The PDK used here is IHP SG13G2 with a modified .lib file: the timing, capacitance and power values were changed, while the .lef, .gds and wire RC files are unchanged. All results below are for the modified .lib, and differ from what the original PDK gives.

<file path="src/rtl/hazard_unit_if.sv">
`default_nettype none
// ============================================================================
// Module      : hazard_unit_if
// Description : Control-path bundle between the pipeline and hazard_unit.
// Revision    : 1.0 - initial release
// ============================================================================
interface hazard_unit_if #(
    parameter int CNT_W = 32
);
    logic [4:0]       rs1_id;
    logic [4:0]       rs2_id;
    logic             use_rs1_id;
    logic             use_rs2_id;
    logic [4:0]       rd_idex;
    logic             mem_read_idex;
    logic             branch_taken_ex;
    logic             dmem_req;
    logic             dmem_ready;
    logic             stall_front;
    logic             bubble_idex;
    logic             flush_front;
    logic             hold_back;
    logic             mem_timeout;
    logic [CNT_W-1:0] stall_count;
    logic [CNT_W-1:0] flush_count;

    modport master (
        output rs1_id, rs2_id, use_rs1_id, use_rs2_id, rd_idex,
               mem_read_idex, branch_taken_ex, dmem_req, dmem_ready,
        input  stall_front, bubble_idex, flush_front, hold_back,
               mem_timeout, stall_count, flush_count
    );

    modport slave (
        input  rs1_id, rs2_id, use_rs1_id, use_rs2_id, rd_idex,
               mem_read_idex, branch_taken_ex, dmem_req, dmem_ready,
        output stall_front, bubble_idex, flush_front, hold_back,
               mem_timeout, stall_count, flush_count
    );
endinterface
`default_nettype wire

</file>
<file path="src/rtl/hazard_unit.sv">
`default_nettype none
// ============================================================================
// Module      : hazard_unit
// Description : Load-use bubble, memory-wait hold and branch flush control.
// Revision    : 1.0 - initial release
// ============================================================================
module hazard_unit #(
    parameter int CNT_W       = 32,
    parameter int MEM_TIMEOUT = 255
) (
    input  wire logic     clk,
    input  wire logic     reset_n,
    hazard_unit_if.slave  hu
);
    localparam int c_TO_W   = $clog2(MEM_TIMEOUT + 1);
    localparam int c_WCNT_W = (c_TO_W > 8) ? c_TO_W : 8;

    localparam logic [0:0]          c_ST_RUN    = 1'b0;
    localparam logic [0:0]          c_ST_WAIT   = 1'b1;
    localparam logic [c_WCNT_W-1:0] c_WCNT_MAX  = '1;
    localparam logic [c_WCNT_W-1:0] c_WCNT_ONE  = c_WCNT_W'(1);
    localparam logic [c_WCNT_W-1:0] c_TIMEOUT   = c_WCNT_W'(MEM_TIMEOUT);
    localparam logic [CNT_W-1:0]    c_CNT_MAX   = '1;
    localparam logic [CNT_W-1:0]    c_CNT_ONE   = CNT_W'(1);

    logic                w_load_use;
    logic                w_mem_wait;
    logic                w_stall;
    logic                w_flush;
    logic                w_bubble;
    logic [0:0]          r_state;
    logic [0:0]          w_state_nxt;
    logic [c_WCNT_W-1:0] r_wait_cnt;
    logic [c_WCNT_W-1:0] w_wait_cnt_nxt;
    logic                r_timeout;
    logic [CNT_W-1:0]    r_stall_count;
    logic [CNT_W-1:0]    r_flush_count;

    assign w_load_use = hu.mem_read_idex && (hu.rd_idex != 5'd0) &&
                        ((hu.use_rs1_id && (hu.rs1_id == hu.rd_idex)) ||
                         (hu.use_rs2_id && (hu.rs2_id == hu.rd_idex)));
    assign w_mem_wait = hu.dmem_req && !hu.dmem_ready;

    // Priority: memory hold, then branch flush, then load-use bubble.
    assign w_stall  = w_mem_wait || (w_load_use && !hu.branch_taken_ex);
    assign w_flush  = hu.branch_taken_ex && !w_mem_wait;
    assign w_bubble = w_load_use && !hu.branch_taken_ex && !w_mem_wait;

    assign hu.hold_back   = reset_n && w_mem_wait;
    assign hu.stall_front = reset_n && w_stall;
    assign hu.flush_front = reset_n && w_flush;
    assign hu.bubble_idex = reset_n && w_bubble;
    assign hu.mem_timeout = r_timeout;
    assign hu.stall_count = r_stall_count;
    assign hu.flush_count = r_flush_count;

    // wait_cnt holds the number of consecutive wait cycles already elapsed,
    // counting the RUN cycle that entered WAIT.
    always_comb begin
        w_state_nxt    = r_state;
        w_wait_cnt_nxt = '0;
        case (r_state)
            c_ST_RUN: begin
                if (w_mem_wait) begin
                    w_state_nxt    = c_ST_WAIT;
                    w_wait_cnt_nxt = c_WCNT_ONE;
                end
            end
            c_ST_WAIT: begin
                if (w_mem_wait) begin
                    w_wait_cnt_nxt = (r_wait_cnt == c_WCNT_MAX) ? r_wait_cnt
                                                                : r_wait_cnt + c_WCNT_ONE;
                end else begin
                    w_state_nxt = c_ST_RUN;
                end
            end
            default: begin
                w_state_nxt = c_ST_RUN;
            end
        endcase
    end

    always_ff @(posedge clk or negedge reset_n) begin
        if (!reset_n) begin
            r_state       <= c_ST_RUN;
            r_wait_cnt    <= '0;
            r_timeout     <= 1'b0;
            r_stall_count <= '0;
            r_flush_count <= '0;
        end else begin
            r_state    <= w_state_nxt;
            r_wait_cnt <= w_wait_cnt_nxt;
            if (w_mem_wait && (r_wait_cnt == c_TIMEOUT)) begin
                r_timeout <= 1'b1;
            end
            if (w_stall && (r_stall_count != c_CNT_MAX)) begin
                r_stall_count <= r_stall_count + c_CNT_ONE;
            end
            if (w_flush && (r_flush_count != c_CNT_MAX)) begin
                r_flush_count <= r_flush_count + c_CNT_ONE;
            end
        end
    end
endmodule
`default_nettype wire

</file>
<file path="src/flat_wrapper.sv">
// flat-port wrapper written by rule: the top's interface ports become plain ports
module hazard_unit_flat 
#(
    parameter int CNT_W       = 32,
    parameter int MEM_TIMEOUT = 255
)
  (clk, reset_n, hu_rs1_id, hu_rs2_id, hu_use_rs1_id, hu_use_rs2_id, hu_rd_idex, hu_mem_read_idex, hu_branch_taken_ex, hu_dmem_req, hu_dmem_ready, hu_stall_front, hu_bubble_idex, hu_flush_front, hu_hold_back, hu_mem_timeout, hu_stall_count, hu_flush_count);
  hazard_unit_if #(.CNT_W(CNT_W)) hu_i ();
  input  wire logic clk;
  input  wire logic reset_n;
  input wire logic [$bits(hu_i.rs1_id)-1:0] hu_rs1_id;
  input wire logic [$bits(hu_i.rs2_id)-1:0] hu_rs2_id;
  input wire logic [$bits(hu_i.use_rs1_id)-1:0] hu_use_rs1_id;
  input wire logic [$bits(hu_i.use_rs2_id)-1:0] hu_use_rs2_id;
  input wire logic [$bits(hu_i.rd_idex)-1:0] hu_rd_idex;
  input wire logic [$bits(hu_i.mem_read_idex)-1:0] hu_mem_read_idex;
  input wire logic [$bits(hu_i.branch_taken_ex)-1:0] hu_branch_taken_ex;
  input wire logic [$bits(hu_i.dmem_req)-1:0] hu_dmem_req;
  input wire logic [$bits(hu_i.dmem_ready)-1:0] hu_dmem_ready;
  output wire logic [$bits(hu_i.stall_front)-1:0] hu_stall_front;
  output wire logic [$bits(hu_i.bubble_idex)-1:0] hu_bubble_idex;
  output wire logic [$bits(hu_i.flush_front)-1:0] hu_flush_front;
  output wire logic [$bits(hu_i.hold_back)-1:0] hu_hold_back;
  output wire logic [$bits(hu_i.mem_timeout)-1:0] hu_mem_timeout;
  output wire logic [$bits(hu_i.stall_count)-1:0] hu_stall_count;
  output wire logic [$bits(hu_i.flush_count)-1:0] hu_flush_count;
  assign hu_i.rs1_id = hu_rs1_id;
  assign hu_i.rs2_id = hu_rs2_id;
  assign hu_i.use_rs1_id = hu_use_rs1_id;
  assign hu_i.use_rs2_id = hu_use_rs2_id;
  assign hu_i.rd_idex = hu_rd_idex;
  assign hu_i.mem_read_idex = hu_mem_read_idex;
  assign hu_i.branch_taken_ex = hu_branch_taken_ex;
  assign hu_i.dmem_req = hu_dmem_req;
  assign hu_i.dmem_ready = hu_dmem_ready;
  assign hu_stall_front = hu_i.stall_front;
  assign hu_bubble_idex = hu_i.bubble_idex;
  assign hu_flush_front = hu_i.flush_front;
  assign hu_hold_back = hu_i.hold_back;
  assign hu_mem_timeout = hu_i.mem_timeout;
  assign hu_stall_count = hu_i.stall_count;
  assign hu_flush_count = hu_i.flush_count;
  hazard_unit #(.CNT_W(CNT_W), .MEM_TIMEOUT(MEM_TIMEOUT)) u_core (.clk(clk), .reset_n(reset_n), .hu(hu_i));
endmodule
</file>
<file path="config.mk">
export PLATFORM = ihp-sg13g2
export DESIGN_NAME = hazard_unit_flat
export DESIGN_NICKNAME = d
export VERILOG_FILES = /design/src/rtl/hazard_unit_if.sv /design/src/rtl/hazard_unit.sv /design/src/flat_wrapper.sv
export SDC_FILE = /design/constraint.sdc
export NUM_CORES = 1
export LEC_CHECK = 0
export CAP_MARGIN = 15
export CORE_MARGIN = 20
export CORE_UTILIZATION = 50
export DETAILED_ROUTE_END_ITERATION = 16
export DONT_BUFFER_PORTS = 1
export GPL_ROUTABILITY_DRIVEN = 1
export HOLD_SLACK_MARGIN = 0.15
export LIB_FILES = /design/modified/sg13g2_stdcell_typ_1p20V_25C.lib
export PLACE_DENSITY = 0.79
export RECOVER_POWER = 100
export SYNTH_ARGS = -nofsm -noshare
export SYNTH_HDL_FRONTEND = slang
export SYNTH_SLANG_ARGS = --single-unit
</file>
<file path="constraint.sdc">
create_clock -name clk -period 2.6 [get_ports clk]
set_input_delay 0.52 -clock clk [delete_from_list [all_inputs] [get_ports clk]]
set_output_delay 0.52 -clock clk [all_outputs]
set_load 0.02 [all_outputs]
</file>
<file path="ihp-sg13g2_excerpts/config.mk">
# From ihp-sg13g2/config.mk (excerpt)
# A value set with ?= is a default, which the design's own settings replace.
export DONT_USE_CELLS += \
sg13g2_lgcp_1 \
sg13g2_sighold \
sg13g2_slgcp_1 \
sg13g2_dfrbp_2
export IO_PLACER_V ?= Metal2
export IO_PLACER_H ?= Metal3
export MIN_ROUTING_LAYER    ?= Metal2
export MAX_ROUTING_LAYER    ?= Metal5
</file>
<file path="ihp-sg13g2_excerpts/tech.lef">
# From ihp-sg13g2/lef/sg13g2_tech.lef (excerpt)
LAYER Metal1
  TYPE ROUTING ;
  DIRECTION HORIZONTAL ;
  PITCH 0.42 ;
  WIDTH 0.16 ;
END Metal1
LAYER Metal2
  TYPE ROUTING ;
  DIRECTION VERTICAL ;
  PITCH 0.48 ;
  WIDTH 0.20 ;
END Metal2
LAYER Metal3
  TYPE ROUTING ;
  DIRECTION HORIZONTAL ;
  PITCH 0.42 ;
  WIDTH 0.20 ;
END Metal3
LAYER Metal4
  TYPE ROUTING ;
  DIRECTION VERTICAL ;
  PITCH 0.48 ;
  WIDTH 0.20 ;
END Metal4
LAYER Metal5
  TYPE ROUTING ;
  DIRECTION HORIZONTAL ;
  PITCH 0.42 ;
  WIDTH 0.20 ;
END Metal5
# From ihp-sg13g2/lef/sg13g2_stdcell.lef (excerpt)
SITE CoreSite
  CLASS CORE ;
  SIZE 0.48 BY 3.78 ;
END CoreSite
</file>
<file path="ihp-sg13g2_excerpts/setRC.tcl">
# From ihp-sg13g2/setRC.tcl (excerpt)
# Resistance in kohm and capacitance in pF, per um of wire. Final timing uses extracted values instead.
set_layer_rc -layer Metal2 -resistance 2.53519E-03 -capacitance 1.69121E-04
set_layer_rc -layer Metal3 -resistance 1.54329E-03 -capacitance 1.82832E-04
set_layer_rc -layer Metal4 -resistance 6.31424E-04 -capacitance 1.66454E-04
set_layer_rc -layer Metal5 -resistance 6.84051E-04 -capacitance 8.57431E-05
set_wire_rc -signal -resistance 2.07259E-03 -capacitance 1.73072E-04
set_wire_rc -clock -resistance 2.48603E-03 -capacitance 1.44812E-04
</file>
<file path="ihp-sg13g2_excerpts/modified/cells.lib">
/* modified .lib: these are not the original PDK's values */
/* Excerpt of the modified library that the flow read. Cells: for some kinds of gate, the type with
   the most instances after synthesis of the first run. It also covers part of the worst setup path
   after synthesis of the first run. Some of that path's arcs have their delay table, with only the
   index points near the path's slews and loads. Where several tables fit an arc's edges, the
   slowest sets its delay; tables that set no delay on this path are left out. Further tables are
   examples, with their first few index points only. Everything else is left out. */
/* /design/modified/sg13g2_stdcell_typ_1p20V_25C.lib (modified) */
library (sg13g2_stdcell_typ_1p20V_25C) {
  delay_model : table_lookup;
  capacitive_load_unit (1,pf);
  leakage_power_unit : "1pW";
  time_unit : "1ns";
  voltage_unit : "1V";
  input_threshold_pct_fall : 50;
  input_threshold_pct_rise : 50;
  nom_voltage : 1.2;
  output_threshold_pct_fall : 50;
  output_threshold_pct_rise : 50;
  slew_lower_threshold_pct_fall : 20;
  slew_lower_threshold_pct_rise : 20;
  slew_upper_threshold_pct_fall : 80;
  slew_upper_threshold_pct_rise : 80;
  power_lut_template (POWER_7x7ds1) {
    variable_1 : input_transition_time;
    variable_2 : total_output_net_capacitance;
  }
  lu_table_template (TIMING_DELAY_7x7ds1) {
    variable_1 : input_net_transition;
    variable_2 : total_output_net_capacitance;
  }
  power_lut_template (passive_POWER_7x1ds1) {
    variable_1 : input_transition_time;
  }
  cell (sg13g2_a21oi_1) {
    area : 9.072;
    cell_leakage_power : 95.0159;
    pin (Y) {
      direction : "output";
      function : "!((A1*A2)+B1)";
      timing () {
        related_pin : "A1";
        timing_sense : negative_unate;
        timing_type : combinational;
        cell_rise (TIMING_DELAY_7x7ds1) {
          index_1 ("0.0186, 0.0966");
          index_2 ("0.001, 0.0234");
          values ( \
            "0.0539467, 0.205508", \
            "0.083545, 0.242836" \
          );
        }
      }
    }
    pin (A1) {
      direction : "input";
      capacitance : 0.00373726;
    }
    pin (A2) {
      direction : "input";
      capacitance : 0.00378137;
    }
    pin (B1) {
      direction : "input";
      capacitance : 0.00356908;
    }
  }
  cell (sg13g2_and2_1) {
    area : 9.072;
    cell_leakage_power : 202.287;
    pin (X) {
      direction : "output";
      function : "(A*B)";
    }
    pin (A) {
      direction : "input";
      capacitance : 0.00322905;
    }
    pin (B) {
      direction : "input";
      capacitance : 0.00322087;
    }
  }
  cell (sg13g2_and2_2) {
    area : 10.8864;
    pin (X) {
      direction : "output";
      function : "(A*B)";
      timing () {
        related_pin : "A";
        timing_sense : positive_unate;
        timing_type : combinational;
        cell_rise (TIMING_DELAY_7x7ds1) {
          index_1 ("0.0966, 0.174, 0.3294");
          index_2 ("0.001, 0.0468");
          values ( \
            "0.188323, 0.313405", \
            "0.229703, 0.357812", \
            "0.290094, 0.424307" \
          );
        }
      }
    }
    pin (A) {
      direction : "input";
      capacitance : 0.00322407;
    }
    pin (B) {
      direction : "input";
      capacitance : 0.00324259;
    }
  }
  cell (sg13g2_and4_2) {
    area : 16.3296;
    pin (X) {
      direction : "output";
      function : "(A*B*C*D)";
      timing () {
        related_pin : "A";
        timing_sense : positive_unate;
        timing_type : combinational;
        cell_rise (TIMING_DELAY_7x7ds1) {
          index_1 ("0.174, 0.3294");
          index_2 ("0.001, 0.0468");
          values ( \
            "0.322005, 0.481784", \
            "0.392646, 0.556971" \
          );
        }
      }
    }
    pin (A) {
      direction : "input";
      capacitance : 0.00301456;
    }
    pin (B) {
      direction : "input";
      capacitance : 0.00316558;
    }
    pin (C) {
      direction : "input";
      capacitance : 0.0031628;
    }
    pin (D) {
      direction : "input";
      capacitance : 0.00317132;
    }
  }
  cell (sg13g2_buf_2) {
    area : 9.072;
    cell_leakage_power : 196.069;
    pin (X) {
      direction : "output";
      function : "A";
      timing () {
        related_pin : "A";
        timing_sense : positive_unate;
        timing_type : combinational;
        cell_rise (TIMING_DELAY_7x7ds1) {
          index_1 ("0.0186, 0.0966, 0.174");
          index_2 ("0.001, 0.0468, 0.078");
          values ( \
            "0.0667213, 0.15018, 0.202261", \
            "0.111275, 0.19602, 0.248044", \
            "0.140102, 0.226611, 0.278713" \
          );
        }
      }
    }
    pin (A) {
      direction : "input";
      capacitance : 0.00369316;
    }
  }
  cell (sg13g2_dfrbpq_1) {
    area : 48.9888;
    cell_leakage_power : 678.986;
    pin (Q) {
      direction : "output";
      function : "IQ";
      timing () {
        related_pin : "CLK";
        timing_sense : non_unate;
        timing_type : rising_edge;
        cell_rise (TIMING_DELAY_7x7ds1) {
          index_1 ("0.0186, 0.0966");
          index_2 ("0.039, 0.0648");
          values ( \
            "0.384064, 0.488276", \
            "0.439544, 0.543237" \
          );
        }
      }
    }
    pin (CLK) {
      direction : "input";
      capacitance : 0.00335131;
      internal_power () {
        rise_power (passive_POWER_7x1ds1) {
          index_1 ("0.0186, 0.0966");
          values ( \
            "0.00872697, 0.0084218" \
          );
        }
      }
    }
    pin (D) {
      direction : "input";
      capacitance : 0.00171774;
    }
    pin (RESET_B) {
      direction : "input";
      capacitance : 0.00615486;
    }
    ff (IQ,IQN) {
      clear : "RESET_B'";
      clocked_on : "CLK";
      next_state : "D";
    }
  }
  cell (sg13g2_inv_1) {
    area : 5.4432;
    cell_leakage_power : 69.9336;
    pin (Y) {
      direction : "output";
      function : "!(A)";
      timing () {
        related_pin : "A";
        timing_sense : negative_unate;
        timing_type : combinational;
        cell_rise (TIMING_DELAY_7x7ds1) {
          index_1 ("0.0186, 0.0966, 0.174");
          index_2 ("0.001, 0.0234");
          values ( \
            "0.0240607, 0.0993294", \
            "0.0466051, 0.149033", \
            "0.0578674, 0.188405" \
          );
        }
      }
    }
    pin (A) {
      direction : "input";
      capacitance : 0.00326889;
    }
  }
  cell (sg13g2_mux2_1) {
    area : 18.144;
    cell_leakage_power : 280.826;
    pin (X) {
      direction : "output";
      function : "(!S*A0)+(S*A1)";
      timing () {
        related_pin : "A0";
        timing_sense : positive_unate;
        timing_type : combinational;
        cell_rise (TIMING_DELAY_7x7ds1) {
          index_1 ("0.0186, 0.0966, 0.174");
          index_2 ("0.001, 0.0234");
          values ( \
            "0.147749, 0.279819", \
            "0.214164, 0.346856", \
            "0.259359, 0.393722" \
          );
        }
      }
    }
    pin (A0) {
      direction : "input";
      capacitance : 0.00275274;
    }
    pin (A1) {
      direction : "input";
      capacitance : 0.00285576;
    }
    pin (S) {
      direction : "input";
      capacitance : 0.00499981;
    }
  }
  cell (sg13g2_nand3_1) {
    area : 9.072;
    cell_leakage_power : 92.4159;
    pin (Y) {
      direction : "output";
      function : "!(A*B*C)";
      internal_power () {
        related_pin : "C";
        rise_power (POWER_7x7ds1) {
          index_1 ("0.0186, 0.0966, 0.174");
          index_2 ("0.001, 0.0234, 0.039");
          values ( \
            "0.0030036, 0.00301882, 0.00296823", \
            "0.00273245, 0.00288256, 0.00287515", \
            "0.00280894, 0.00281052, 0.00285112" \
          );
        }
      }
    }
    pin (A) {
      direction : "input";
      capacitance : 0.00403168;
    }
    pin (B) {
      direction : "input";
      capacitance : 0.00421329;
    }
    pin (C) {
      direction : "input";
      capacitance : 0.00417084;
    }
  }
  cell (sg13g2_nand4_1) {
    area : 10.8864;
    pin (Y) {
      direction : "output";
      function : "!(A*B*C*D)";
      timing () {
        related_pin : "B";
        timing_sense : negative_unate;
        timing_type : combinational;
        cell_fall (TIMING_DELAY_7x7ds1) {
          index_1 ("0.0186, 0.0966, 0.174");
          index_2 ("0.001, 0.0234");
          values ( \
            "0.0854678, 0.299038", \
            "0.116525, 0.33747", \
            "0.138643, 0.373914" \
          );
        }
      }
    }
    pin (A) {
      direction : "input";
      capacitance : 0.00401944;
    }
    pin (B) {
      direction : "input";
      capacitance : 0.00421448;
    }
    pin (C) {
      direction : "input";
      capacitance : 0.0042407;
    }
    pin (D) {
      direction : "input";
      capacitance : 0.00419908;
    }
  }
  cell (sg13g2_nor2_1) {
    area : 7.2576;
    cell_leakage_power : 104.484;
    pin (Y) {
      direction : "output";
      function : "!(A+B)";
    }
    pin (A) {
      direction : "input";
      capacitance : 0.00374004;
    }
    pin (B) {
      direction : "input";
      capacitance : 0.00359044;
    }
  }
  cell (sg13g2_nor4_2) {
    area : 21.7728;
    pin (Y) {
      direction : "output";
      function : "!(A+B+C+D)";
      timing () {
        related_pin : "D";
        timing_sense : negative_unate;
        timing_type : combinational;
        cell_rise (TIMING_DELAY_7x7ds1) {
          index_1 ("0.0966, 0.174, 0.3294");
          index_2 ("0.001, 0.0468");
          values ( \
            "0.116825, 0.493467", \
            "0.140954, 0.530329", \
            "0.174702, 0.608027" \
          );
        }
      }
    }
    pin (A) {
      direction : "input";
      capacitance : 0.00708342;
    }
    pin (B) {
      direction : "input";
      capacitance : 0.00703211;
    }
    pin (C) {
      direction : "input";
      capacitance : 0.00697663;
    }
    pin (D) {
      direction : "input";
      capacitance : 0.00680678;
    }
  }
  cell (sg13g2_o21ai_1) {
    area : 9.072;
    cell_leakage_power : 113.976;
    pin (Y) {
      direction : "output";
      function : "!((A1+A2)*B1)";
      timing () {
        related_pin : "A1";
        timing_sense : negative_unate;
        timing_type : combinational;
        cell_rise (TIMING_DELAY_7x7ds1) {
          index_1 ("0.0186, 0.0966");
          index_2 ("0.001, 0.0234, 0.039");
          values ( \
            "0.118978, 0.398056, 0.589152", \
            "0.16972, 0.455737, 0.647336" \
          );
        }
      }
    }
    pin (A1) {
      direction : "input";
      capacitance : 0.00374242;
    }
    pin (A2) {
      direction : "input";
      capacitance : 0.00370807;
    }
    pin (B1) {
      direction : "input";
      capacitance : 0.00356269;
    }
  }
  cell (sg13g2_or4_1) {
    area : 14.5152;
    cell_leakage_power : 96.805;
    pin (X) {
      direction : "output";
      function : "(A+B+C+D)";
      timing () {
        related_pin : "A";
        timing_sense : positive_unate;
        timing_type : combinational;
        cell_rise (TIMING_DELAY_7x7ds1) {
          index_1 ("0.0186, 0.0966, 0.174");
          index_2 ("0.001, 0.0234, 0.039");
          values ( \
            "0.0695765, 0.141307, 0.186817", \
            "0.113949, 0.185522, 0.231048", \
            "0.144611, 0.217456, 0.262816" \
          );
        }
      }
    }
    pin (A) {
      direction : "input";
      capacitance : 0.00284664;
    }
    pin (B) {
      direction : "input";
      capacitance : 0.00274687;
    }
    pin (C) {
      direction : "input";
      capacitance : 0.00271083;
    }
    pin (D) {
      direction : "input";
      capacitance : 0.00262052;
    }
  }
  cell (sg13g2_xnor2_1) {
    area : 14.5152;
    cell_leakage_power : 264.883;
    pin (Y) {
      direction : "output";
      function : "!(A^B)";
      timing () {
        related_pin : "B";
        timing_sense : positive_unate;
        timing_type : combinational;
        when : "A";
        cell_fall (TIMING_DELAY_7x7ds1) {
          index_1 ("0.0966, 0.174, 0.3294");
          index_2 ("0.001, 0.0234");
          values ( \
            "0.186085, 0.353742", \
            "0.223299, 0.393027", \
            "0.276653, 0.451105" \
          );
        }
      }
      internal_power () {
        related_pin : "B";
        rise_power (POWER_7x7ds1) {
          index_1 ("0.0186, 0.0966, 0.174");
          index_2 ("0.001, 0.0234, 0.039");
          values ( \
            "0.00588645, 0.00586198, 0.00572844", \
            "0.00563693, 0.00575359, 0.00572524", \
            "0.00564106, 0.0057639, 0.00572321" \
          );
        }
      }
    }
    pin (A) {
      direction : "input";
      capacitance : 0.00725211;
    }
    pin (B) {
      direction : "input";
      capacitance : 0.00656392;
    }
  }
}
</file>
Results with the modified .lib:
# Cells and area after synthesis of the first run, for the excerpt's cell types
[synth_cell_usage]
columns = ["lib_cell", "n", "total_area_um2"]
rows = [
  ["dfrbpq_1", 74, 3625.2],
  ["xnor2_1", 46, 667.7],
  ["nand3_1", 29, 263.1],
  ["and2_1", 18, 163.3],
  ["nor2_1", 17, 123.4],
  ["nand4_1", 16, 174.2],
  ["a21oi_1", 12, 108.9],
  ["inv_1", 12, 65.3],
  ["o21ai_1", 5, 45.4],
  ["or4_1", 3, 43.5],
  ["buf_2", 3, 27.2],
  ["nor4_2", 2, 43.5],
  ["mux2_1", 2, 36.3],
  ["and4_2", 1, 16.3],
  ["and2_2", 1, 10.9],
  ["other types (21)", 91, 1021.5],
  ["all cells", 332, 6435.6],
]

# Cell delays on the worst setup path before layout of the first run
# Ideal clock, no wire load.
[synth_launch]
path_kind = "reg-to-reg"
launch_clk_at_ns = 0.0000
[synth_arcs]
columns = ["lib_cell", "arc", "edge_in_out", "in_slew_ns", "fanout", "output_load_pF", "cell_delay_ns"]
rows = [
  ["dfrbpq_1", "CLK -> Q", "rise -> rise", 0.0000, 6, 0.0428, 0.3860],
  ["and4_2", "A -> X", "rise -> rise", 0.2619, 5, 0.0213, 0.4338],
  ["nand4_1", "B -> Y", "rise -> fall", 0.1319, 3, 0.0171, 0.2904],
  ["nor4_2", "D -> Y", "fall -> rise", 0.2836, 4, 0.0153, 0.2958],
  ["and2_2", "A -> X", "rise -> rise", 0.2919, 5, 0.0230, 0.3394],
  ["nand3_1", "C -> Y", "rise -> fall", 0.1146, 1, 0.0065, 0.1466],
  ["xnor2_1", "B -> Y", "fall -> fall", 0.1395, 1, 0.0017, 0.2122],
]
[synth_capture]
t_arrival_ns = 2.1041
required_ns = 2.3915
path_slack_ns = 0.2874

Results with the modified .lib:
==> results.sh, run 1 <==
export IMPL_detail_route_vias_per_cell=6.24
export IMPL_synth_seq_cells=74
export IMPL_synthesis_area_per_instance_um2=19.4
export IMPL_crit_path_end_kind="flip-flop"
export IMPL_cp_data_arrival_time_ns=2.74
export IMPL_largest_net_degree_at_the_start_of_global_routing=79
export IMPL_detailedPlacementHpwl_um=8600
export IMPL_drv_cap=0
export IMPL_synth_seq_area_share_pct=56.3
export IMPL_post_synth_instance_area_um2=6440
export IMPL_r2r_worst_path_cells=8
export IMPL_drtAntennaViolNets=0
export IMPL_clock_sinks=74
export IMPL_clock_tree_buffer_depth=2
export IMPL_failing_checks="max-fanout violations"
export IMPL_floorplan_io_pins=92
export IMPL_totalPowerFinal_mw=2.64
export IMPL_status="finished, violations left"
export IMPL_layout_worst_path_cycle_share_pct=95.3
export IMPL_synth_xor_xnor_area_share_pct=14.9
export IMPL_setup_worst_path_start="u_core.hu.flush_count[23]$_DFFE_PN0P_"
export IMPL_h_tree_depth_reported_by_cts=4
export IMPL_cell_count_along_the_critical_path=8
export IMPL_maxSlewHeadroom_pct=79.6
export IMPL_clk_insertion_delay_late_ns=0.47
export IMPL_final_cell_mix="dfrbpq_1 (74), buf_1 (53), xnor2_1 (46), nand3_1 (29), nand2_1 (25)"
export IMPL_routed_wire_length_per_instance_um=28.0
export IMPL_die_area_um2=23500
export IMPL_diodes=0
export IMPL_metal2_routed_length_um=6250
export IMPL_synth_cell_type_count=36
export IMPL_area_growth_syn_to_layout_pct=11.8
export IMPL_die_h_um=153
export IMPL_finalCriticalPeriod_ns=2.48
export IMPL_fin_setup_tns_ns=0
export IMPL_tightest_slew_ns=0.511
export IMPL_portBuffers=0
export IMPL_number_of_cells_after_detailed_placement=375
export IMPL_cts_hold_buffers_added=0
export IMPL_timing_critical_path_slowest_stage_cell="and4_1"
export IMPL_worstReg2RegEnd="u_core.hu.flush_count[28]$_DFFE_PN0P_"
export IMPL_p_per_area_nw_per_um2=366
export IMPL_fin_worst_skew_ns=0.00850
export IMPL_metal3_length_um=4950
export IMPL_routabilityCongestion=0.573
export IMPL_synth_compound_area_share_pct=3.21
export IMPL_metal4_length_um=74
export IMPL_maxSlewViolCount=0
export IMPL_synthesis_yosys_warnings=1
export IMPL_first_pass_grt_wire_length_um=17600
export IMPL_tapcell_inserted=0
export IMPL_worst_setup_hold_path_clk_slew_ns=0.05
export IMPL_drc=0
export IMPL_crit_chain="and4_1, nand4_1, buf_1, buf_1, nor4_1, buf_1, nand2_1, xnor2_1"
export IMPL_via_count_of_the_first_global_routing_pass=2653
export IMPL_synth_mux_area_share_pct=0.564
export IMPL_drtPass1Iterations=4
export IMPL_final_layout_size_suffix_gt1_share_pct=8.44
export IMPL_setup_worst_path_start_class="flip-flop"
export IMPL_clock_root_buffer="buf_4"
export IMPL_die_width_um=153
export IMPL_antenna_found_initial=0
export IMPL_routed_wl_um=11300
export IMPL_ff2ff_setup_slack_ns=0.12
export IMPL_post_synthesis_net_count=355
export IMPL_leakagePower_nw=401
export IMPL_worst_setup_path_type="reg -> reg"
export IMPL_critical_path_max_stage_delay_ns=0.46
export IMPL_setup_viol=0
export IMPL_critical_path_max_fanout=5
export IMPL_most_frequent_standard_cell_in_the_layout_excluding_fill_and_tap_cells="dfrbpq_1"
export IMPL_detail_route_iter0_violations=88
export IMPL_fmax_mhz=404
export IMPL_critical_path_n_buffers_inverters=3
export IMPL_layoutNonFillerInstCount=403
export IMPL_dpl_worst_slack_ns=0.0928
export IMPL_global_route_overflow_total=0
export IMPL_unrepaired_setup_endpoints_after_global_routing="yes"
export IMPL_floorplan_core_area_um2=12400
export IMPL_initial_utilization_pct=51.8
export IMPL_critical_path_most_common_cell="buf_1"
export IMPL_finish_net_count=422
export IMPL_synthesis_instances=332
export IMPL_critical_path_required_ns=2.86
export IMPL_setup_worst_path_end="u_core.hu.flush_count[28]$_DFFE_PN0P_"
export IMPL_final_hold_viol_count=0
export IMPL_synthSimpleGateAreaFrac_pct=23.0
export IMPL_final_setup_worst_slack_ns=0.122
export IMPL_worst_path_dominant_cell_family="simple AND/OR/NAND/NOR gates"
export IMPL_gr_usage_all_layers_pct=6.69
export IMPL_tritoncts="built"
export IMPL_hold_ws_ns=0.194
export IMPL_route_vias_total=2515
export IMPL_power_ir_vdd_worst_uv=4450
export IMPL_combinational_family_with_the_most_area_after_synthesis="simple AND/OR/NAND/NOR gates"
export IMPL_worstReg2RegStart="u_core.hu.flush_count[23]$_DFFE_PN0P_"
export IMPL_hold_path_class="in -> async"
export IMPL_cts_inserted_buffers=17
export IMPL_std_cell_rows=29
export IMPL_fanout_violations=1
[kinds of logic after synthesis]
| family | Yosys count |
|---|---|
| buf+inv | 19 |
| xor+xnor | 66 |
| simple gates | 150 |
| flops | 74 |
| compound gates | 21 |
| mux | 2 |
[worst reg2reg max path, stage delays in order (launching register included)]
cell and delay, ns:
dfrbpq_1 0.37, and4_1 0.46, nand4_1 0.19, buf_1 0.18
buf_1 0.12, nor4_1 0.40, buf_1 0.24, nand2_1 0.11
xnor2_1 0.20
[per-stage QoR]
step	util, %	area, um2
2_1_floorplan	-	6440
3_3_place_gp	54.3	6740
3_5_place_dp	54.3	6740
4_1_cts	57.8	7180
5_1_grt	57.9	7190
6_report	57.9	7190
[flip-flops by register name (all words and copies together) (netlist names)]
signal and flops:
u_core.r_wait_cnt 8, u_core.r_state 1, u_core.hu.stall_count 32, u_core.hu.flush_count 32, u_core.hu.mem_timeout 1
[routing by layer]
layer   GRT usage (%)  part of all wire, %  vias up
Metal1              -                    -     1341
Metal4              0                 0.66        0
Metal2           16.9                   55     1150
Metal5              0                    0        -
Metal3           10.6                   44       24
[repair_timing]
item                       in CTS  in global routing
gates resized for setup         0                  0
setup endpoints to repair       0                  9
setup buffers                   0                  5
[how the worst min path moves through the flow]
stage	start	to	slack, ns	cells past startpoint
floorplan	u_core.r_wait_cnt[7]$_DFFE_PN0P_	u_core.r_wait_cnt[7]$_DFFE_PN0P_	0.39	2
global placement	u_core.r_wait_cnt[7]$_DFFE_PN0P_	u_core.r_wait_cnt[7]$_DFFE_PN0P_	0.41	2
detailed placement	u_core.r_wait_cnt[7]$_DFFE_PN0P_	u_core.r_wait_cnt[7]$_DFFE_PN0P_	0.44	2
CTS	hu_dmem_req	u_core.r_state$_DFF_PN0_	0.20	2
global route	reset_n	u_core.hu.stall_count[12]$_DFFE_PN0P_	0.18	0
finish	reset_n	u_core.hu.stall_count[12]$_DFFE_PN0P_	0.19	0
[layout make-up]
type                       count  area (um2)
fill                         646        5220
sequential                    74        3630
multi-input combinational    239        2660
clock buffer                  23         446
timing repair buffer          54         394
inverter                      13        70.8
[cell usage after synthesis]
cell / number / share of area [%]
a21o_1: 1 / 0.20
or4_1: 3 / 0.68
buf_2: 3 / 0.42
a21oi_1: 12 / 1.7
buf_1: 2 / 0.23
nor3_2: 2 / 0.51
nand2_1: 25 / 2.8
and3_2: 6 / 1.2
dfrbpq_1: 74 / 56
nor3_1: 7 / 0.99
or2_1: 2 / 0.28
xor2_1: 20 / 4.5
nor2b_1: 2 / 0.28
and3_1: 3 / 0.59
nor2_1: 17 / 1.9
xnor2_1: 46 / 10
and4_1: 10 / 2.3
nor4_2: 2 / 0.68
inv_1: 12 / 1.0
nand3b_1: 1 / 0.20
nand2b_2: 1 / 0.23
nor2_2: 1 / 0.17
buf_4: 1 / 0.23
and2_1: 18 / 2.5
inv_2: 1 / 0.11
and2_2: 1 / 0.17
a21o_2: 1 / 0.23
nand4_1: 16 / 2.7
a22oi_1: 1 / 0.17
o21ai_1: 5 / 0.70
mux2_1: 2 / 0.56
and4_2: 1 / 0.25
nor4_1: 2 / 0.34
nand3_1: 29 / 4.1
a221oi_1: 1 / 0.23
nand2b_1: 1 / 0.14
[report_power, final]
| group | switching [mW] | internal [mW] |
|---|---|---|
| sequential | 0.0827 | 1.32 |
| clock | 0.365 | 0.627 |
| combinational | 0.163 | 0.0753 |
| total | 0.611 | 2.03 |
Note: power is estimated with default switching activity, not from simulation.
==> run 2: changes to the inputs <==
--- a/config.mk
+++ b/config.mk
@@ -5,6 +5,7 @@
 export SDC_FILE = /design/constraint.sdc
 export NUM_CORES = 1
 export LEC_CHECK = 0
+export ABC_AREA = 1
 export CAP_MARGIN = 15
 export CORE_MARGIN = 20
 export CORE_UTILIZATION = 50
Results with the modified .lib:
==> results.sh, run 2 <==
export IMPL_area_growth_syn_to_layout_pct=33.0
export IMPL_power_clock_fraction_pct=33.4
export IMPL_worstReg2RegStart="u_core.hu.flush_count[0]$_DFFE_PN0P_"
export IMPL_p_sw_share_pct=29.0
export IMPL_leakagePower_nw=380
export IMPL_tritoncts="built"
export IMPL_layoutNonFillerInstCount=677
export IMPL_routed_wire_length_per_instance_um=25.4
export IMPL_power_ir_vdd_worst_uv=14000
export IMPL_area_share_of_the_largest_cell_type_after_synthesis_pct=50.3
export IMPL_post_synth_instance_area_um2=7210
export IMPL_via_count_of_the_first_global_routing_pass=3630
export IMPL_clock_root_buffer="buf_4"
export IMPL_cts_inserted_buffers=17
export IMPL_tightest_slew_ns=0.373
export IMPL_finish_net_count=687
export IMPL_synthesis_area_per_instance_um2=14.9
export IMPL_gr_usage_all_layers_pct=8.04
export IMPL_synth_cell_type_count=26
export IMPL_setup_worst_path_start_class="flip-flop"
export IMPL_netlist_top_cells_count="nand2_1 (79), dfrbpq_1 (74), inv_1 (72), a21oi_1 (44), nor2_1 (43)"
export IMPL_floorplan_io_pins=92
export IMPL_fmax_mhz=306
export IMPL_critical_path_required_ns=2.79
export IMPL_synthesis_yosys_warnings=1
export IMPL_cp_data_arrival_time_ns=3.45
export IMPL_fanout_violations=1
export IMPL_multiInputGateArea_um2=3370
export IMPL_synthTopCellsByArea="dfrbpq_1 (50%), nand2_1 (7.9%), xnor2_1 (6.4%), a21oi_1 (5.5%), inv_1 (5.4%)"
export IMPL_setup_viol=62
export IMPL_finalCriticalPeriod_ns=3.26
export IMPL_detailedPlacementHpwl_um=11000
export IMPL_floorplan_core_area_um2=14000
export IMPL_status="finished, violations left"
export IMPL_utilization_pct=68.5
export IMPL_route_vias_total=4048
export IMPL_internal_power_mw=2.29
export IMPL_layout_worst_path_cycle_share_pct=126
export IMPL_final_layout_size_suffix_gt1_share_pct=23.6
export IMPL_clock_tree_buffer_depth=2
export IMPL_power_frac_seq_pct=44.1
export IMPL_hold_ws_ns=0.180
export IMPL_h_tree_depth_reported_by_cts=4
export IMPL_synth_flop_cell="dfrbpq_1"
export IMPL_unrepaired_setup_endpoints_after_global_routing="yes"
export IMPL_number_of_cells_after_detailed_placement=580
export IMPL_clk_insertion_delay_late_ns=0.48
export IMPL_maxSlewHeadroom_pct=85.1
export IMPL_die_width_um=160
export IMPL_routed_wl_um=17200
export IMPL_synthesis_instances=484
export IMPL_first_pass_grt_wire_length_um=23900
export IMPL_synth_largest_area_cell="dfrbpq_1"
export IMPL_initial_utilization_pct=51.5
export IMPL_drtPass1Iterations=5
export IMPL_synth_seq_cells=74
export IMPL_antenna_found_initial=0
export IMPL_drv_cap=0
export IMPL_tapcell_inserted=0
export IMPL_worst_setup_hold_path_clk_slew_ns=0.05
export IMPL_netSwitchingPower_mw=0.935
export IMPL_final_cell_mix="buf_1 (145), inv_1 (71), dfrbpq_1 (65), nand2_1 (55), xnor2_1 (32)"
export IMPL_failing_checks="max-fanout violations, negative setup slack"
export IMPL_std_cell_rows=31
export IMPL_fin_worst_skew_ns=0.0104
export IMPL_comb_power_share_pct=22.5
export IMPL_p_per_area_nw_per_um2=336
export IMPL_die_area_um2=25600
export IMPL_drc=0
export IMPL_setup_worst_path_start="u_core.hu.flush_count[0]$_DFFE_PN0P_"
export IMPL_worst_setup_path_type="reg -> reg"
export IMPL_drtAntennaViolNets=0
export IMPL_cts_hold_buffers_added=0
export IMPL_n_fill_cell=649
export IMPL_maxSlewViolCount=0
export IMPL_post_synthesis_net_count=507
export IMPL_critical_path_max_fanout=7
export IMPL_clock_sinks=74
export IMPL_hold_path_class="in -> async"
export IMPL_detail_route_vias_per_cell=5.98
export IMPL_global_route_overflow_total=0
export IMPL_synth_seq_area_share_pct=50.3
export IMPL_final_hold_viol_count=0
export IMPL_final_setup_worst_slack_ns=-0.664
export IMPL_routabilityCongestion=0.520
export IMPL_largest_net_degree_at_the_start_of_global_routing=76
export IMPL_fin_setup_tns_ns=-18.26
export IMPL_crit_path_end_kind="flip-flop"
export IMPL_diodes=0
export IMPL_die_h_um=160
export IMPL_portBuffers=0
export IMPL_regArea_um2=3640
export IMPL_most_frequent_standard_cell_in_the_layout_excluding_fill_and_tap_cells="buf_1"
export IMPL_synthMostInstantiatedCell="nand2_1"
export IMPL_detail_route_iter0_violations=246
-- run 2: power by group through the flow --
stage          Combinational (mW)  Clock, mW  Sequential [mW]
4_1_cts                     0.627       1.08             1.42
6_report                    0.724       1.08             1.42
5_1_grt                     0.785       1.14             1.43
3_3_place_gp                0.552          0             1.42
2_1_floorplan               0.260          0             1.55
3_5_place_dp                0.575          0             1.43
-- run 2: timing repair --
| item | in CTS | in global routing |
|---|---|---|
| pin swaps | 14 | 13 |
| gates resized for setup | 51 | 40 |
| gates cloned | 0 | 0 |
| setup buffers | 37 | 60 |
| setup endpoints to repair | 64 | 64 |
-- run 2: kinds of logic (layout without fill, tap and decap cells) --
kind of cell,after synthesis,count (layout),synth area share [%]
buffers and inverters,83,276,7.19
DFF,74,74,50.3
AOI/OAI and AO/OA,76,76,9.83
and+or+nand+nor,213,213,25.1
xor gates and xnor gates,38,38,7.65
-- run 2: final cells by class --
cell class / count / area share, %
Multi-Input combinational cell: 327 / 35.2
Timing Repair Buffer: 170 / 17.1
Sequential cell: 74 / 38.0
Clock buffer: 32 / 5.33
Inverter: 74 / 4.48
-- run 2: per-stage QoR --
stage | area (um2) | power (mW) | worst slack, ns
after floorplan | 7380 | 1.81 | -0.533
after global placement | 8050 | 1.97 | -0.256
after detailed placement | 8050 | 2.00 | -0.441
after CTS | 9170 | 3.12 | -0.353
after global routing | 9590 | 3.36 | -0.847
final | 9590 | 3.22 | -0.664
-- run 2: metal layers --
layer   vias to the layer above  GRT usage [%]  wire, um
Metal1                     1989              -         -
Metal2                     1822           21.5      9220
Metal3                      233           11.5      6550
Metal4                        4          0.353      1410
Metal5                        -              0        11
-- run 2: worst max-delay path, stage by stage, from the launching register on --
cell and delay, ns:
dfrbpq_2 0.29, nand3_1 0.16, nor2_2 0.15, nand2_2 0.10
nor2_2 0.11, nand3_1 0.23, nor3_2 0.21, nand4_1 0.30
nor3_2 0.25, nand2_2 0.13, nor2_2 0.13, nand4_1 0.24
nand2_2 0.11, buf_8 0.15, buf_8 0.11, nand2_1 0.09
o21ai_1 0.20
-- run 2: worst paths after layout --
| check | slack, ns | cells after the start | end |
|---|---|---|---|
| max | -0.66 | 16 | u_core.hu.flush_count[9]$_DFFE_PN0P_ |
| min | 0.18 | 0 | u_core.hu.stall_count[11]$_DFFE_PN0P_ |
| max reg2reg | -0.66 | 16 | u_core.hu.flush_count[9]$_DFFE_PN0P_ |
| min reg2reg | 0.42 | 1 | u_core.r_wait_cnt[0]$_DFFE_PN0P_ |
| max in group asynchronous | 2.32 | 0 | u_core.hu.flush_count[8]$_DFFE_PN0P_ |
| min in group clk | 0.23 | 1 | u_core.r_state$_DFF_PN0_ |
==> run 3: changes to the inputs <==
--- a/config.mk
+++ b/config.mk
@@ -14,7 +14,7 @@
 export GPL_ROUTABILITY_DRIVEN = 1
 export HOLD_SLACK_MARGIN = 0.15
 export LIB_FILES = /design/modified/sg13g2_stdcell_typ_1p20V_25C.lib
-export PLACE_DENSITY = 0.79
+export PLACE_DENSITY = 0.78
 export RECOVER_POWER = 100
 export SYNTH_ARGS = -nofsm -noshare
 export SYNTH_HDL_FRONTEND = slang
==> constraint.sdc (replaced) <==
create_clock -name clk -period 2.8 [get_ports clk]
set_input_delay 0.56 -clock clk [delete_from_list [all_inputs] [get_ports clk]]
set_output_delay 0.56 -clock clk [all_outputs]
set_load 0.02 [all_outputs]
Results with the modified .lib:
==> results.sh, run 3 (synthesis results as in run 2) <==
export IMPL_layout_worst_path_cycle_share_pct=123
export IMPL_most_frequent_standard_cell_in_the_layout_excluding_fill_and_tap_cells="buf_1"
export IMPL_route_vias_total=4113
export IMPL_p_per_area_nw_per_um2=314
export IMPL_critical_path_required_ns=3.10
export IMPL_final_layout_size_suffix_gt1_share_pct=25.5
export IMPL_die_width_um=160
export IMPL_n_fill_cell=591
export IMPL_design_area_um2=9890
export IMPL_tritoncts="built"
export IMPL_p_sw_share_pct=29.7
export IMPL_clock_root_buffer="buf_4"
export IMPL_cts_inserted_buffers=17
export IMPL_worst_setup_path_type="reg -> reg"
export IMPL_portBuffers=0
export IMPL_finish_net_count=708
export IMPL_leakagePower_nw=373
export IMPL_regArea_um2=3630
export IMPL_detailedPlacementHpwl_um=10600
export IMPL_largest_net_degree_at_the_start_of_global_routing=76
export IMPL_die_h_um=160
export IMPL_finalCriticalPeriod_ns=3.44
export IMPL_critical_path_max_fanout=3
export IMPL_tapcell_inserted=0
export IMPL_tightest_slew_ns=0.390
export IMPL_fanout_violations=1
export IMPL_number_of_cells_after_detailed_placement=553
export IMPL_final_cell_mix="buf_1 (169), dfrbpq_1 (71), inv_1 (66), nand2_2 (49), nand2_1 (37)"
export IMPL_maxSlewHeadroom_pct=84.5
export IMPL_area_growth_syn_to_layout_pct=37.1
export IMPL_final_setup_worst_slack_ns=-0.642
export IMPL_setup_worst_path_end="u_core.hu.flush_count[21]$_DFFE_PN0P_"
export IMPL_diodes=0
export IMPL_drv_cap=0
export IMPL_cp_data_arrival_time_ns=3.74
export IMPL_gr_usage_all_layers_pct=8.84
export IMPL_hold_ws_ns=0.221
export IMPL_power_clock_fraction_pct=32.3
export IMPL_hold_path_class="in -> async"
export IMPL_first_pass_grt_wire_length_um=25900
export IMPL_fin_setup_tns_ns=-17.24
export IMPL_postPlaceCellArea_um2=7850
export IMPL_status="finished, violations left"
export IMPL_maxSlewViolCount=0
export IMPL_r2r_worst_path_cells=18
export IMPL_clock_sinks=74
export IMPL_floorplan_core_area_um2=14000
export IMPL_utilization_pct=70.6
export IMPL_crit_path_end_kind="flip-flop"
export IMPL_worstReg2RegStart="u_core.hu.flush_count[0]$_DFFE_PN0P_"
export IMPL_floorplan_io_pins=92
export IMPL_via_count_of_the_first_global_routing_pass=3826
export IMPL_drc=0
export IMPL_routabilityCongestion=0.520
export IMPL_multiInputGateArea_um2=3450
export IMPL_detail_route_vias_per_cell=5.89
export IMPL_power_frac_seq_pct=42.6
export IMPL_netSwitchingPower_mw=0.920
export IMPL_clk_insertion_delay_late_ns=0.48
export IMPL_drtPass1Iterations=4
export IMPL_std_cell_rows=31
export IMPL_internal_power_mw=2.18
export IMPL_failing_checks="max-fanout violations, negative setup slack"
export IMPL_layoutNonFillerInstCount=698
export IMPL_fin_worst_skew_ns=0.00790
export IMPL_ff2ff_setup_slack_ns=-0.64
export IMPL_fmax_mhz=290
export IMPL_drtAntennaViolNets=0
export IMPL_h_tree_depth_reported_by_cts=4
export IMPL_routed_wire_length_per_instance_um=26.3
export IMPL_final_hold_viol_count=0
export IMPL_cts_hold_buffers_added=0
export IMPL_global_route_overflow_total=0
export IMPL_setup_viol=63
export IMPL_clock_tree_buffer_depth=2
export IMPL_worst_setup_hold_path_clk_slew_ns=0.05
export IMPL_die_area_um2=25600
export IMPL_initial_utilization_pct=51.5
export IMPL_setup_worst_path_start_class="flip-flop"
export IMPL_detail_route_iter0_violations=289
export IMPL_routed_wl_um=18400
export IMPL_worstReg2RegEnd="u_core.hu.flush_count[21]$_DFFE_PN0P_"
export IMPL_comb_power_share_pct=25.2
export IMPL_unrepaired_setup_endpoints_after_global_routing="yes"
export IMPL_power_ir_vdd_worst_uv=4880
export IMPL_setup_worst_path_start="u_core.hu.flush_count[0]$_DFFE_PN0P_"
export IMPL_antenna_found_initial=0
## run 3: cell types whose count changed in the layout (fill, tap and decap cells not counted), moves of 2 or more
| cell | delta |
|---|---|
| buf_1 | +24 |
| inv_2 | +5 |
| nand2_1 | -18 |
| nor2b_1 | -2 |
| buf_2 | -5 |
| dfrbpq_1 | +6 |
| nor2b_2 | +2 |
| nand2_2 | +18 |
| dfrbpq_2 | -6 |
| buf_16 | +2 |
| nor2_1 | -4 |
| nor2_2 | +4 |
| inv_1 | -5 |
## run 3: area by class of cell
class	count	area share, %
Multi-Input combinational cell	327	34.8
Sequential cell	74	36.7
Clock buffer	32	5.17
Inverter	74	4.60
Timing Repair Buffer	191	18.7
## run 3: per-stage QoR
step	worst slack, ns	power [mW]
2_1_floorplan	-0.333	1.68
3_3_place_gp	-0.127	1.82
3_5_place_dp	-0.251	1.85
4_1_cts	-0.105	3.00
5_1_grt	-0.744	3.24
6_report	-0.642	3.10
## run 3: power groups by stage
| stage | sequential (mW) | combinational, mW | clock, mW |
|---|---|---|---|
| 2_1_floorplan | 1.44 | 0.241 | 0 |
| 3_3_place_gp | 1.33 | 0.490 | 0 |
| 3_5_place_dp | 1.33 | 0.512 | 0 |
| 4_1_cts | 1.32 | 0.676 | 1.00 |
| 5_1_grt | 1.33 | 0.847 | 1.06 |
| 6_report | 1.32 | 0.781 | 1.00 |
## run 3: worst min-delay path by stage
stage          cells past startpoint  slack (ns)                               endpoint                      from
6_report                           0        0.22  u_core.hu.stall_count[12]$_DFFE_PN0P_                   reset_n
5_1_grt                            0        0.21  u_core.hu.stall_count[11]$_DFFE_PN0P_                   reset_n
4_1_cts                            0        0.24  u_core.hu.stall_count[11]$_DFFE_PN0P_                   reset_n
3_5_place_dp                       1        0.41       u_core.r_wait_cnt[0]$_DFFE_PN0P_  u_core.r_state$_DFF_PN0_
3_3_place_gp                       1        0.40       u_core.r_wait_cnt[0]$_DFFE_PN0P_  u_core.r_state$_DFF_PN0_
2_1_floorplan                      1        0.38       u_core.r_wait_cnt[0]$_DFFE_PN0P_  u_core.r_state$_DFF_PN0_
## run 3: routing by layer
layer / share of wire [%] / track usage, % / wire, um / vias to the layer above
Metal1: - / - / - / 2020
Metal2: 57 / 24.4 / 10400 / 1916
Metal3: 37 / 11.9 / 6800 / 177
Metal4: 6.1 / 0.776 / 1130 / 0
Metal5: 0 / 0 / 0 / -
## run 3: what timing repair did
action / CTS / global route
resized for setup: 63 / 61
setup buffers: 86 / 51
hold endpoints to repair: 0 / 0
pin swaps: 21 / 36
endpoints found under the setup margin: 62 / 64
## run 3: worst max-delay path, cell delays in order, from the launching register on
cell and delay, ns:
dfrbpq_2 0.28, nand3_1 0.20, nor2_2 0.18, nand2_2 0.11
nor2_2 0.13, nand3_1 0.26, buf_1 0.16, buf_2 0.11
nor2b_2 0.16, nand2_2 0.16, nor2_2 0.14, nand2b_1 0.17
nor2b_2 0.15, nand3_1 0.20, nor3_2 0.21, nand4_1 0.26
nand2b_1 0.20, nand3_1 0.08, nand2_1 0.08
